### config.mk
export PLATFORM = ihp-sg13g2
export DESIGN_NAME = mem_access_scheduler_flat
export DESIGN_NICKNAME = d
export VERILOG_FILES = /design/src/rtl/mem_access_scheduler_if.sv /design/src/rtl/mem_access_scheduler.sv /design/src/flat_wrapper.sv
export SDC_FILE = /design/constraint.sdc
export NUM_CORES = 1
export LEC_CHECK = 0
export BUFFER_PORTS_ARGS = -buffer_cell sg13g2_buf_2
export CORE_MARGIN = 22
export CORE_UTILIZATION = 30
export DETAILED_ROUTE_END_ITERATION = 10
export PLACE_DENSITY = 0.62
export SLEW_MARGIN = 5
export SYNTH_ARGS = -nofsm -noshare
export SYNTH_HDL_FRONTEND = slang
export SYNTH_SLANG_ARGS = --single-unit
export TNS_END_PERCENT = 30
### constraint.sdc
create_clock -name clk -period 2.3 [get_ports clk]
set_clock_uncertainty 0.2 [all_clocks]
set_input_delay 0.115 -clock clk [delete_from_list [all_inputs] [get_ports clk]]
set_output_delay 0.115 -clock clk [all_outputs]
set_load 0.05 [all_outputs]
### src/rtl/mem_access_scheduler_if.sv
// Requester and RAM-side signals of the memory access scheduler.
// The scheduler takes the slave modport and the requesters/RAM the master.
interface mem_access_scheduler_if #(
    parameter int ADDR_W = 16
);
    logic              if_req;
    logic [31:0]       if_addr;
    logic              if_ack;
    logic [31:0]       if_rdata;
    logic              d_req;
    logic              d_we;
    logic [31:0]       d_addr;
    logic [31:0]       d_wdata;
    logic              d_ack;
    logic              d_err;
    logic [31:0]       d_rdata;
    logic              ram_en;
    logic              ram_we;
    logic [ADDR_W-1:0] ram_addr;
    logic [31:0]       ram_wdata;
    logic [31:0]       ram_rdata;
    logic              busy;

    modport master (
        output if_req, if_addr, d_req, d_we, d_addr, d_wdata, ram_rdata,
        input  if_ack, if_rdata, d_ack, d_err, d_rdata,
               ram_en, ram_we, ram_addr, ram_wdata, busy
    );

    modport slave (
        input  if_req, if_addr, d_req, d_we, d_addr, d_wdata, ram_rdata,
        output if_ack, if_rdata, d_ack, d_err, d_rdata,
               ram_en, ram_we, ram_addr, ram_wdata, busy
    );
endinterface

### src/rtl/mem_access_scheduler.sv
// Shares a single-port RAM between instruction fetch and the data port.
// Data has priority; a streak limit guarantees fetch progress.
module mem_access_scheduler #(
    parameter int RAM_LAT    = 1,
    parameter int ADDR_W     = 16,
    parameter int MAX_STREAK = 4
) (
    input logic                  clk,
    input logic                  reset,
    mem_access_scheduler_if.slave bus
);
    localparam logic [1:0] S_IDLE  = 2'd0;
    localparam logic [1:0] S_ISSUE = 2'd1;
    localparam logic [1:0] S_WAIT  = 2'd2;
    localparam logic [1:0] S_DONE  = 2'd3;

    logic [1:0]        state;
    logic              own_d;
    logic              we_q;
    logic              err_q;
    logic [ADDR_W-1:0] addr_q;
    logic [31:0]       wdata_q;
    logic [31:0]       if_rdata_q;
    logic [31:0]       d_rdata_q;
    logic [3:0]        cnt;
    logic [3:0]        streak;

    logic grant_d;
    logic oor;

    // Fetch only overtakes data once data has won MAX_STREAK times in a row.
    assign grant_d = bus.d_req && !(bus.if_req && streak == 4'(MAX_STREAK));
    assign oor     = (bus.d_addr >> ADDR_W) != 32'd0;

    always_ff @(posedge clk) begin
        if (reset) begin
            state      <= S_IDLE;
            own_d      <= 1'b0;
            we_q       <= 1'b0;
            err_q      <= 1'b0;
            addr_q     <= '0;
            wdata_q    <= '0;
            if_rdata_q <= '0;
            d_rdata_q  <= '0;
            cnt        <= '0;
            streak     <= '0;
        end else begin
            case (state)
                S_IDLE: begin
                    if (bus.if_req || bus.d_req) begin
                        own_d <= grant_d;
                        if (grant_d) begin
                            addr_q  <= bus.d_addr[ADDR_W-1:0];
                            we_q    <= bus.d_we;
                            wdata_q <= bus.d_wdata;
                            err_q   <= oor;
                            streak  <= !bus.if_req ? 4'd0 :
                                       (streak == 4'(MAX_STREAK)) ? streak : streak + 4'd1;
                            state   <= oor ? S_DONE : S_ISSUE;
                        end else begin
                            addr_q  <= bus.if_addr[ADDR_W-1:0];
                            we_q    <= 1'b0;
                            wdata_q <= '0;
                            err_q   <= 1'b0;
                            streak  <= '0;
                            state   <= S_ISSUE;
                        end
                    end
                end
                S_ISSUE: begin
                    cnt   <= 4'(RAM_LAT);
                    state <= we_q ? S_DONE : S_WAIT;
                end
                S_WAIT: begin
                    cnt <= cnt - 4'd1;
                    // Last wait cycle: RAM data is valid now.
                    if (cnt == 4'd1) begin
                        if (own_d) d_rdata_q  <= bus.ram_rdata;
                        else       if_rdata_q <= bus.ram_rdata;
                        state <= S_DONE;
                    end
                end
                default: state <= S_IDLE;
            endcase
        end
    end

    assign bus.ram_en    = (state == S_ISSUE);
    assign bus.ram_we    = bus.ram_en && we_q;
    assign bus.ram_addr  = bus.ram_en ? addr_q : '0;
    assign bus.ram_wdata = bus.ram_en ? wdata_q : '0;
    assign bus.if_ack    = (state == S_DONE) && !own_d;
    assign bus.d_ack     = (state == S_DONE) && own_d;
    assign bus.d_err     = (state == S_DONE) && own_d && err_q;
    assign bus.if_rdata  = if_rdata_q;
    assign bus.d_rdata   = d_rdata_q;
    assign bus.busy      = (state != S_IDLE);
endmodule

### src/flat_wrapper.sv
// flat-port wrapper written by rule: the top's interface ports become plain ports
module mem_access_scheduler_flat 
#(
    parameter int RAM_LAT    = 1,
    parameter int ADDR_W     = 16,
    parameter int MAX_STREAK = 4
)
  (clk, reset, bus_if_req, bus_if_addr, bus_d_req, bus_d_we, bus_d_addr, bus_d_wdata, bus_ram_rdata, bus_if_ack, bus_if_rdata, bus_d_ack, bus_d_err, bus_d_rdata, bus_ram_en, bus_ram_we, bus_ram_addr, bus_ram_wdata, bus_busy);
  mem_access_scheduler_if #(.ADDR_W(ADDR_W)) bus_i ();
  input logic clk;
  input logic reset;
  input wire logic [$bits(bus_i.if_req)-1:0] bus_if_req;
  input wire logic [$bits(bus_i.if_addr)-1:0] bus_if_addr;
  input wire logic [$bits(bus_i.d_req)-1:0] bus_d_req;
  input wire logic [$bits(bus_i.d_we)-1:0] bus_d_we;
  input wire logic [$bits(bus_i.d_addr)-1:0] bus_d_addr;
  input wire logic [$bits(bus_i.d_wdata)-1:0] bus_d_wdata;
  input wire logic [$bits(bus_i.ram_rdata)-1:0] bus_ram_rdata;
  output wire logic [$bits(bus_i.if_ack)-1:0] bus_if_ack;
  output wire logic [$bits(bus_i.if_rdata)-1:0] bus_if_rdata;
  output wire logic [$bits(bus_i.d_ack)-1:0] bus_d_ack;
  output wire logic [$bits(bus_i.d_err)-1:0] bus_d_err;
  output wire logic [$bits(bus_i.d_rdata)-1:0] bus_d_rdata;
  output wire logic [$bits(bus_i.ram_en)-1:0] bus_ram_en;
  output wire logic [$bits(bus_i.ram_we)-1:0] bus_ram_we;
  output wire logic [$bits(bus_i.ram_addr)-1:0] bus_ram_addr;
  output wire logic [$bits(bus_i.ram_wdata)-1:0] bus_ram_wdata;
  output wire logic [$bits(bus_i.busy)-1:0] bus_busy;
  assign bus_i.if_req = bus_if_req;
  assign bus_i.if_addr = bus_if_addr;
  assign bus_i.d_req = bus_d_req;
  assign bus_i.d_we = bus_d_we;
  assign bus_i.d_addr = bus_d_addr;
  assign bus_i.d_wdata = bus_d_wdata;
  assign bus_i.ram_rdata = bus_ram_rdata;
  assign bus_if_ack = bus_i.if_ack;
  assign bus_if_rdata = bus_i.if_rdata;
  assign bus_d_ack = bus_i.d_ack;
  assign bus_d_err = bus_i.d_err;
  assign bus_d_rdata = bus_i.d_rdata;
  assign bus_ram_en = bus_i.ram_en;
  assign bus_ram_we = bus_i.ram_we;
  assign bus_ram_addr = bus_i.ram_addr;
  assign bus_ram_wdata = bus_i.ram_wdata;
  assign bus_busy = bus_i.busy;
  mem_access_scheduler #(.RAM_LAT(RAM_LAT), .ADDR_W(ADDR_W), .MAX_STREAK(MAX_STREAK)) u_core (.clk(clk), .reset(reset), .bus(bus_i));
endmodule
==> results.cfg, run 1 <==
[status]
run_status = finished with violations
violations = fanout limit

[cts]
clock-sinks = 125
clkTransAtPathRegs_ps = 20
cts_setup_buffers = 0
cts_buffers = 49
clockRootBuffer = buf_8
htree_levels = 5
clockBufferDepth = 3
tritoncts = built
cts_hold_buf = 110
post_cts_resized = 0
clk_latency_ps = 360

[flow_run]
drv_cap = 0

[place]
numPortBuffers = 234
dpl.hpwl_um = 24200
gp_congestion = 0.604
dp.cells = 1057

[worst_setup_path]
cp.depth = 7
worst_path_largest_cell_delay_ps = 400
worstSetupEndpointType = flop
worst-path-buf-inv = 3
critPathTopFamily = buffers and inverters
crit_fanout = 8
startpoint_type = flop
cp.required_ps = 2350
worstPathArrival_ps = 2120
r2r_cells = 7
crit_slowest_cell = dlygate4sd3_1
critPathKind = flop to flop
crit_chain = nor2_1, nand2b_1, buf_1, buf_1, a21oi_1, a221oi_1, dlygate4sd3_1
cp_common_cell = buf_1

[global_route]
first_global_vias = 6666
grt_pass1_wl_um = 48400
grt_max_degree = 17
overflow = 0
antenna_found_initial = 0
track_usage_pct = 7.38

[timing]
finalCritPeriodShare_pct = 90.4
drv_fanout = 1
slew_headroom_pct = 77.2
tightest_slew_ps = 571
max_clock_freq_mhz = 481
setup_viol = 0
rsz0062_at_grt = false
post-route-min-period_ps = 2080
hold_violations = 0
setup-tns-final_ps = 0
slew_violations = 0

[finish]
fin_cells = 1219
multi_input_area_sq_mm = 0.00465
final_common_cell = buf_2
nets = 1351
n_antenna_cell = 0
fillers = 2181
ff_latch_area_sq_mm = 0.00612
drive_above_1_share_pct = 34.0
syn_to_final_growth_pct = 54.6
final_cell_mix = 238 x buf_2, 125 x dfrbpq_1, 125 x tiehi

[drt]
metal4WireLength_um = 795
wl_metal2_um = 16600
wl_metal3_um = 14600
vias = 6157
ant_nets = 0
drt-initial-drc-count = 305
first_pass_iters = 4
routedWlPerCell_um = 26.3
drcViolationCount = 0
vias_per_cell = 5.05
drt_wl_total_um = 32000

[logic_synthesis]
yosysUniqueCellTypes = 29
synthesis.area_sq_mm = 0.0115
yosysTopAreaCell = dfrbpq_1
synth_top_area_share_pct = 53.0
synthTopCellsByArea = dfrbpq_1 53%, nand2_1 7.7%, a21oi_2 7.5%, nand2_2 5.7%, a21oi_1 4.9%
avgSynthCellArea_sq_um = 17.0
ys_ff_latch = 125
synth_warnings = 1
yosysSeqAreaShare_pct = 53.0
postSynthCellCount = 678

[floorplanning]
start_util_pct = 30.6
num_io_pins = 251
die_height_um = 240
rows = 51
core_area_sq_mm = 0.0378
die_w_um = 240
n_tap_cell = 0
die_area_sq_mm = 0.0577

[worst_hold_path]
min_path_cells = 2
hp-class = flop to flop

[power]
total_leakage_power_nw = 1380
vdd_drop_max_uv = 6290
p_per_area_mw_per_mm2 = 379
## metrics by stage
stage	setup slack [ps]	hold WS, ps	cell area (sq um)	total power [mW]	utilization, %
6_report	222	88.4	17900	6.76	47.3
5_1_grt	63.7	84.1	17900	7.01	47.3
4_1_cts	202	73.8	17900	6.81	47.3
3_5_place_dp	582	86.1	14500	3.74	38.5
3_3_place_gp	634	80.6	14500	3.73	38.5
2_1_floorplan	830	14.2	12400	3.54	-
## flip-flops by register name, indices dropped and copies added, names as in the netlist
| register | count |
|---|---|
| u_core.addr_q | 16 |
| u_core.bus.d_rdata | 32 |
| u_core.bus.if_rdata | 32 |
| u_core.cnt | 4 |
| u_core.err_q | 1 |
| u_core.own_d | 1 |
| u_core.state | 2 |
| u_core.streak | 4 |
| u_core.wdata_q | 32 |
| u_core.we_q | 1 |
## metal layers
layer	GRT usage [%]	vias to the layer above	share of wire (%)
Metal4	0.0832	0	2.5
Metal3	12.2	95	46
Metal1	-	3311	-
Metal5	0	-	0
Metal2	17.9	2751	52
## final cells by class
class	count	area share (%)
repair buffers	425	25.4
tie cells	125	5.08
multi-input cells	471	26.0
inverters	21	0.640
clock buffers	49	8.42
clock inverters	3	0.0915
flip-flops and latches	125	34.3
## synth_stat cells
| cell | number |
|---|---|
| nand4_1 | 4 |
| xnor2_1 | 1 |
| nand2b_2 | 1 |
| mux2_1 | 2 |
| buf_4 | 5 |
| nand2b_1 | 8 |
| nand3b_1 | 1 |
| nand3_1 | 39 |
| buf_8 | 10 |
| a21oi_1 | 63 |
| a21oi_2 | 60 |
| buf_1 | 34 |
| o21ai_1 | 5 |
| or2_1 | 2 |
| a21o_1 | 3 |
| inv_1 | 21 |
| a22oi_1 | 3 |
| tiehi | 1 |
| nor4_2 | 2 |
| dfrbpq_1 | 125 |
| nor4_1 | 5 |
| nor3_1 | 3 |
| and2_1 | 54 |
| nor2b_1 | 7 |
| buf_2 | 11 |
| nand2_1 | 123 |
| a221oi_1 | 16 |
| nand2_2 | 60 |
| nor2_1 | 9 |
## worst min-delay path, cell delays in order (launching register included)
cell      delay (ps)
dfrbpq_1         170
nand2_1           30
a21oi_1           50
## kinds of logic after synthesis
family	synth area share, %
XOR/XNOR	0.126
AND/OR/NAND/NOR	24.3
multiplexers	0.314
AO/OA/AOI/OAI	15.5
buffers and inverters	6.66
other	0.0629
flip-flops	53.0
## path summary, 6_finish.rpt
check                                                startpoint                              end  slack (ps)
worst max register to register     u_core.state[1]$_SDFFE_PP0P_    u_core.addr_q[7]$_SDFFE_PP0P_         220
worst min register to register  u_core.wdata_q[10]$_SDFFE_PP0P_  u_core.wdata_q[10]$_SDFFE_PP0P_          90
worst min-delay path            u_core.wdata_q[10]$_SDFFE_PP0P_  u_core.wdata_q[10]$_SDFFE_PP0P_          90
worst max-delay path               u_core.state[1]$_SDFFE_PP0P_    u_core.addr_q[7]$_SDFFE_PP0P_         220
## power by group
group	internal [mW]	total [mW]	switching, mW
clock network	2.06	2.91	0.846
registers	3.10	3.14	0.0471
logic	0.321	0.714	0.392
Power figures use the tool's default switching activity.
==> run 2: changes to the inputs <==
--- a/config.mk
+++ b/config.mk
@@ -9,7 +9,7 @@
 export CORE_MARGIN = 22
 export CORE_UTILIZATION = 30
 export DETAILED_ROUTE_END_ITERATION = 10
-export PLACE_DENSITY = 0.62
+export PLACE_DENSITY = 0.53
 export SLEW_MARGIN = 5
 export SYNTH_ARGS = -nofsm -noshare
 export SYNTH_HDL_FRONTEND = slang
==> run 2 against run 1 <==
The flow still finishes with violations (fanout limit). Hold slack improved by 2.4 ps. Largest power group unchanged. Maximum frequency is 0.70% lower. Non-clock buffer count up 7. Clock-buffer cell count is the same. Utilization rose by 0.12 points. Sequential power barely moved.
==> results.cfg, run 2 (synthesis gave the netlist of run 1 again) <==
[worst_setup_path]
startpoint_type = flop
cp.required_ps = 1990
r2r_cells = 7
critPathKind = flop to output port
reg2reg_from = u_core.streak[0]$_SDFFE_PP0P_
ff2ff_setup_slack_ps = 230
worstPathArrival_ps = 1780
worstSetupEndpointType = output port
crit_fanout = 8
worst_r2r_endpoint = u_core.addr_q[4]$_SDFFE_PP0P_

[global_route]
track_usage_pct = 7.22
first_global_vias = 6807
use_metal2_pct = 16.7
grt.busiest_layer = Metal2
overflow = 0
grt_pass1_wl_um = 47300
metal4_usage_pct = 0
grt_max_degree = 17
metal3_usage_pct = 12.6
antenna_found_initial = 0

[place]
gp_congestion = 0.571
dpl.hpwl_um = 24100
placed_cell_area_sq_mm = 0.0146
pre_cts_ws_ps = 555
numPortBuffers = 234

[drt]
drt_wl_total_um = 31500
routedWlPerCell_um = 25.7
drt-initial-drc-count = 265
vias_per_cell = 4.92
ant_nets = 0
vias = 6032
drcViolationCount = 0
first_pass_iters = 4

[finish]
n_antenna_cell = 0
drive_above_1_share_pct = 33.7
syn_to_final_growth_pct = 55.0
nets = 1358
final_cell_mix = 241 x buf_2, 125 x dfrbpq_1, 125 x tiehi
fillers = 2255
final_util_pct = 47.4
stdcell_area_sq_mm = 0.0179
final_common_cell = buf_2

[cts]
clockBufferDepth = 3
clkTransAtPathRegs_ps = 20
post_cts_resized = 0
clk_latency_ps = 370
tritoncts = built
clockRootBuffer = buf_8
clock-sinks = 125
htree_levels = 5
cts_buffers = 49

[timing]
max_clock_freq_mhz = 478
setup_viol = 0
setup-tns-final_ps = 0
post-route-min-period_ps = 2090
finalCritPeriodShare_pct = 91.0
slew_headroom_pct = 80.6
rsz0062_at_grt = false
timing.final.ws_setup_ps = 207
tightest_slew_ps = 486
slew_violations = 0
drv_fanout = 1
hold_violations = 0

[status]
violations = fanout limit
run_status = finished with violations

[floorplanning]
num_io_pins = 251
die_w_um = 240
n_tap_cell = 0
die_height_um = 240
core_area_sq_mm = 0.0378
rows = 51
die_area_sq_mm = 0.0577
start_util_pct = 30.6

[worst_hold_path]
hp-start = u_core.wdata_q[17]$_SDFFE_PP0P_
min_path_cells = 2
hp-class = flop to flop
min_to = u_core.wdata_q[17]$_SDFFE_PP0P_

[power]
total_leakage_power_nw = 1370
p_per_area_mw_per_mm2 = 378
vdd_drop_max_uv = 7560

[flow_run]
drv_cap = 0
-- run 2: critical path: stages (launching register included) --
cell      delay, ps
dfrbpq_1        180
buf_1           130
nor2b_1         440
buf_2           230
buf_1           150
and2_1          130
buf_2           150
-- run 2: power breakdown --
part / internal (mW) / total, mW / switching, mW
registers: 3.10 / 3.14 / 0.0438
logic: 0.326 / 0.720 / 0.394
clock network: 2.06 / 2.90 / 0.839
total: 5.48 / 6.76 / 1.28
-- run 2: how the worst max path moves through the flow --
stage                                           to                     startpoint  cells past startpoint  slack, ps
2_1_floorplan                            bus_d_err   u_core.state[0]$_SDFFE_PP0P_                      5        830
3_3_place_gp   u_core.bus.d_rdata[18]$_SDFFE_PP0P_   u_core.state[1]$_SDFFE_PP0P_                      6        570
3_5_place_dp   u_core.bus.d_rdata[19]$_SDFFE_PP0P_   u_core.state[1]$_SDFFE_PP0P_                      6        560
4_1_cts                          bus_ram_wdata[15]   u_core.state[0]$_SDFFE_PP0P_                      6        170
5_1_grt              u_core.addr_q[4]$_SDFFE_PP0P_  u_core.streak[0]$_SDFFE_PP0P_                      7         20
6_report                         bus_ram_wdata[10]   u_core.state[0]$_SDFFE_PP0P_                      6        210
-- run 2: metrics by stage --
step | cells | total power [mW] | hold WS, ps
3_3_place_gp | 1062 | 3.74 | 82.9
5_1_grt | 1226 | 7.00 | 75.2
6_report | 1226 | 6.76 | 90.8
3_5_place_dp | 1062 | 3.74 | 85.8
2_1_floorplan | 802 | 3.54 | 14.2
4_1_cts | 1226 | 6.81 | 71.2
-- run 2: timing repair --
action,4_1_cts,5_1_grt
hold buffers,112,0
setup buffers,0,0
hold endpoints to repair,121,0
-- run 2: cell type report --
type / instances / area [sq um] / share of cell area, %
flip-flops and latches: 125 / 6120 / 34.2
multi-input cells: 471 / 4650 / 26.0
repair buffers: 432 / 4590 / 25.6
clock buffers: 49 / 1500 / 8.40
tie cells: 125 / 907 / 5.07
inverters: 21 / 114 / 0.639
clock inverters: 3 / 16.3 / 0.0912
-- run 2: layer usage --
metal | part of all wire, % | wire, um
Metal2 | 52 | 16500
Metal3 | 47 | 14800
Metal4 | 0.48 | 151
Metal5 | 0.022 | 7
==> run 3: changes to the inputs <==
--- a/config.mk
+++ b/config.mk
@@ -5,7 +5,7 @@
 export SDC_FILE = /design/constraint.sdc
 export NUM_CORES = 1
 export LEC_CHECK = 0
-export BUFFER_PORTS_ARGS = -buffer_cell sg13g2_buf_2
+export BUFFER_PORTS_ARGS = -buffer_cell sg13g2_buf_1
 export CORE_MARGIN = 22
 export CORE_UTILIZATION = 30
 export DETAILED_ROUTE_END_ITERATION = 10
==> constraint.sdc (replaced) <==
create_clock -name clk -period 2.5 [get_ports clk]
set_clock_uncertainty 0.2 [all_clocks]
set_input_delay 0.125 -clock clk [delete_from_list [all_inputs] [get_ports clk]]
set_output_delay 0.125 -clock clk [all_outputs]
set_load 0.05 [all_outputs]
==> run 3 against run 2 <==
The flow still finishes with violations (fanout limit). Total power decreased by 8.4%. Combinational power decreased by 13%. Global-route usage decreased by 0.12 points. Largest cell class unchanged.
==> results.cfg, run 3 (synthesis gave the netlist of run 1 again) <==
[cts]
clkTransAtPathRegs_ps = 30
tritoncts = built
cts_setup_buffers = 0
clock-sinks = 125
clockRootBuffer = buf_8
cts_buffers = 49
htree_levels = 5
clockBufferDepth = 3
clk_latency_ps = 370

[finish]
nets = 1356
syn_to_final_growth_pct = 51.0
drive_above_1_share_pct = 15.0
fillers = 2251
final_cell_mix = 312 x buf_1, 125 x dfrbpq_1, 125 x tiehi
final_common_cell = buf_1
n_antenna_cell = 0
final_util_pct = 46.2

[drt]
drcViolationCount = 0
drt-initial-drc-count = 250
routedWlPerCell_um = 25.1
metal4WireLength_um = 386
vias_per_cell = 4.93
drt_wl_total_um = 30800
vias = 6036
wl_metal2_um = 15800
ant_nets = 0
wl_metal3_um = 14500
first_pass_iters = 4

[global_route]
antenna_found_initial = 0
grt_pass1_wl_um = 46200
grt_max_degree = 17
first_global_vias = 6643
track_usage_pct = 7.10
overflow = 0

[worst_setup_path]
cp.required_ps = 2550
critPathKind = flop to flop
worstSetupEndpointType = flop
r2r_cells = 7
ff2ff_setup_slack_ps = 380
reg2reg_from = u_core.state[1]$_SDFFE_PP0P_
worstPathArrival_ps = 2170
startpoint_type = flop
crit_fanout = 8
worst_r2r_endpoint = u_core.bus.if_rdata[13]$_SDFFE_PP0P_

[timing]
finalCritPeriodShare_pct = 84.9
setup_viol = 0
tightest_slew_ps = 536
setup-tns-final_ps = 0
whs_ps = 86.0
slew_headroom_pct = 78.6
drv_fanout = 1
post-route-min-period_ps = 2120
max_clock_freq_mhz = 471
slew_violations = 0
rsz0062_at_grt = false
hold_violations = 0

[power]
vdd_drop_max_uv = 6670
total_leakage_power_nw = 1380
p_per_area_mw_per_mm2 = 355

[floorplanning]
start_util_pct = 30.6
n_tap_cell = 0
rows = 51
die_height_um = 240
die_w_um = 240
core_area_sq_mm = 0.0378
die_area_sq_mm = 0.0577
num_io_pins = 251

[place]
numPortBuffers = 234
dpl.hpwl_um = 23900
gp_congestion = 0.567

[worst_hold_path]
hp-class = flop to flop
min_to = u_core.wdata_q[17]$_SDFFE_PP0P_
min_path_cells = 2
hp-start = u_core.wdata_q[17]$_SDFFE_PP0P_

[status]
run_status = finished with violations
violations = fanout limit

[flow_run]
drv_cap = 0
run 3: changes by cell type in the layout (fill, tap and decap cells not counted):
cell,change
buf_1,+233
dlygate4sd3_1,-5
buf_4,+3
buf_2,-233
run 3: repair_timing:
| action | in CTS | in global routing |
|---|---|---|
| resized for setup | 0 | 0 |
| endpoints found under the hold margin | 120 | 0 |
| hold buffers | 107 | 0 |
run 3: area by class of cell:
type	count	area (sq um)	area share (%)
clock buffer	49	1500	8.62
clock inverter	3	16.3	0.0936
inverter	21	114	0.655
multi-input combinational	471	4650	26.6
sequential	125	6120	35.1
tie	125	907	5.20
timing repair buffer	430	4130	23.7
run 3: how the worst max path moves through the flow:
stage                                      start                                    to  slack [ps]  depth (start not counted)
floorplan           u_core.state[0]$_SDFFE_PP0P_                             bus_d_err        1020                          5
global placement    u_core.state[1]$_SDFFE_PP0P_  u_core.bus.if_rdata[15]$_SDFFE_PP0P_         710                          6
detailed placement  u_core.state[1]$_SDFFE_PP0P_   u_core.bus.if_rdata[9]$_SDFFE_PP0P_         710                          6
CTS                 u_core.state[1]$_SDFFE_PP0P_  u_core.bus.if_rdata[13]$_SDFFE_PP0P_         340                          7
global route        u_core.state[1]$_SDFFE_PP0P_  u_core.bus.if_rdata[13]$_SDFFE_PP0P_         200                          7
finish              u_core.state[1]$_SDFFE_PP0P_  u_core.bus.if_rdata[13]$_SDFFE_PP0P_         380                          7
run 3: power by group:
part	switching [mW]	internal, mW	total (mW)
registers	0.0413	2.85	2.89
logic	0.356	0.266	0.623
clock network	0.784	1.90	2.68
run 3: stage by stage:
stage	instance area, sq um	power (mW)	setup slack [ps]	std cells
after global placement	14200	3.41	710	1065
final	17400	6.19	378	1224
after global routing	17400	6.42	196	1224
after detailed placement	14200	3.41	709	1065
after CTS	17400	6.25	337	1224
after floorplan	12400	3.25	1020	802
run 3: layer usage:
metal | track usage (%) | part of all wire [%]
Metal5 | 0 | 0
Metal3 | 12.3 | 47
Metal2 | 16.5 | 52
Metal4 | 0.0605 | 1.3
run 3: worst max-delay path: stages, from the launching register on:
cell	delay [ps]
dfrbpq_1	200
buf_1	160
nor2b_1	180
nand4_1	490
buf_2	260
nand2_1	70
a21oi_2	60
dlygate4sd3_1	380
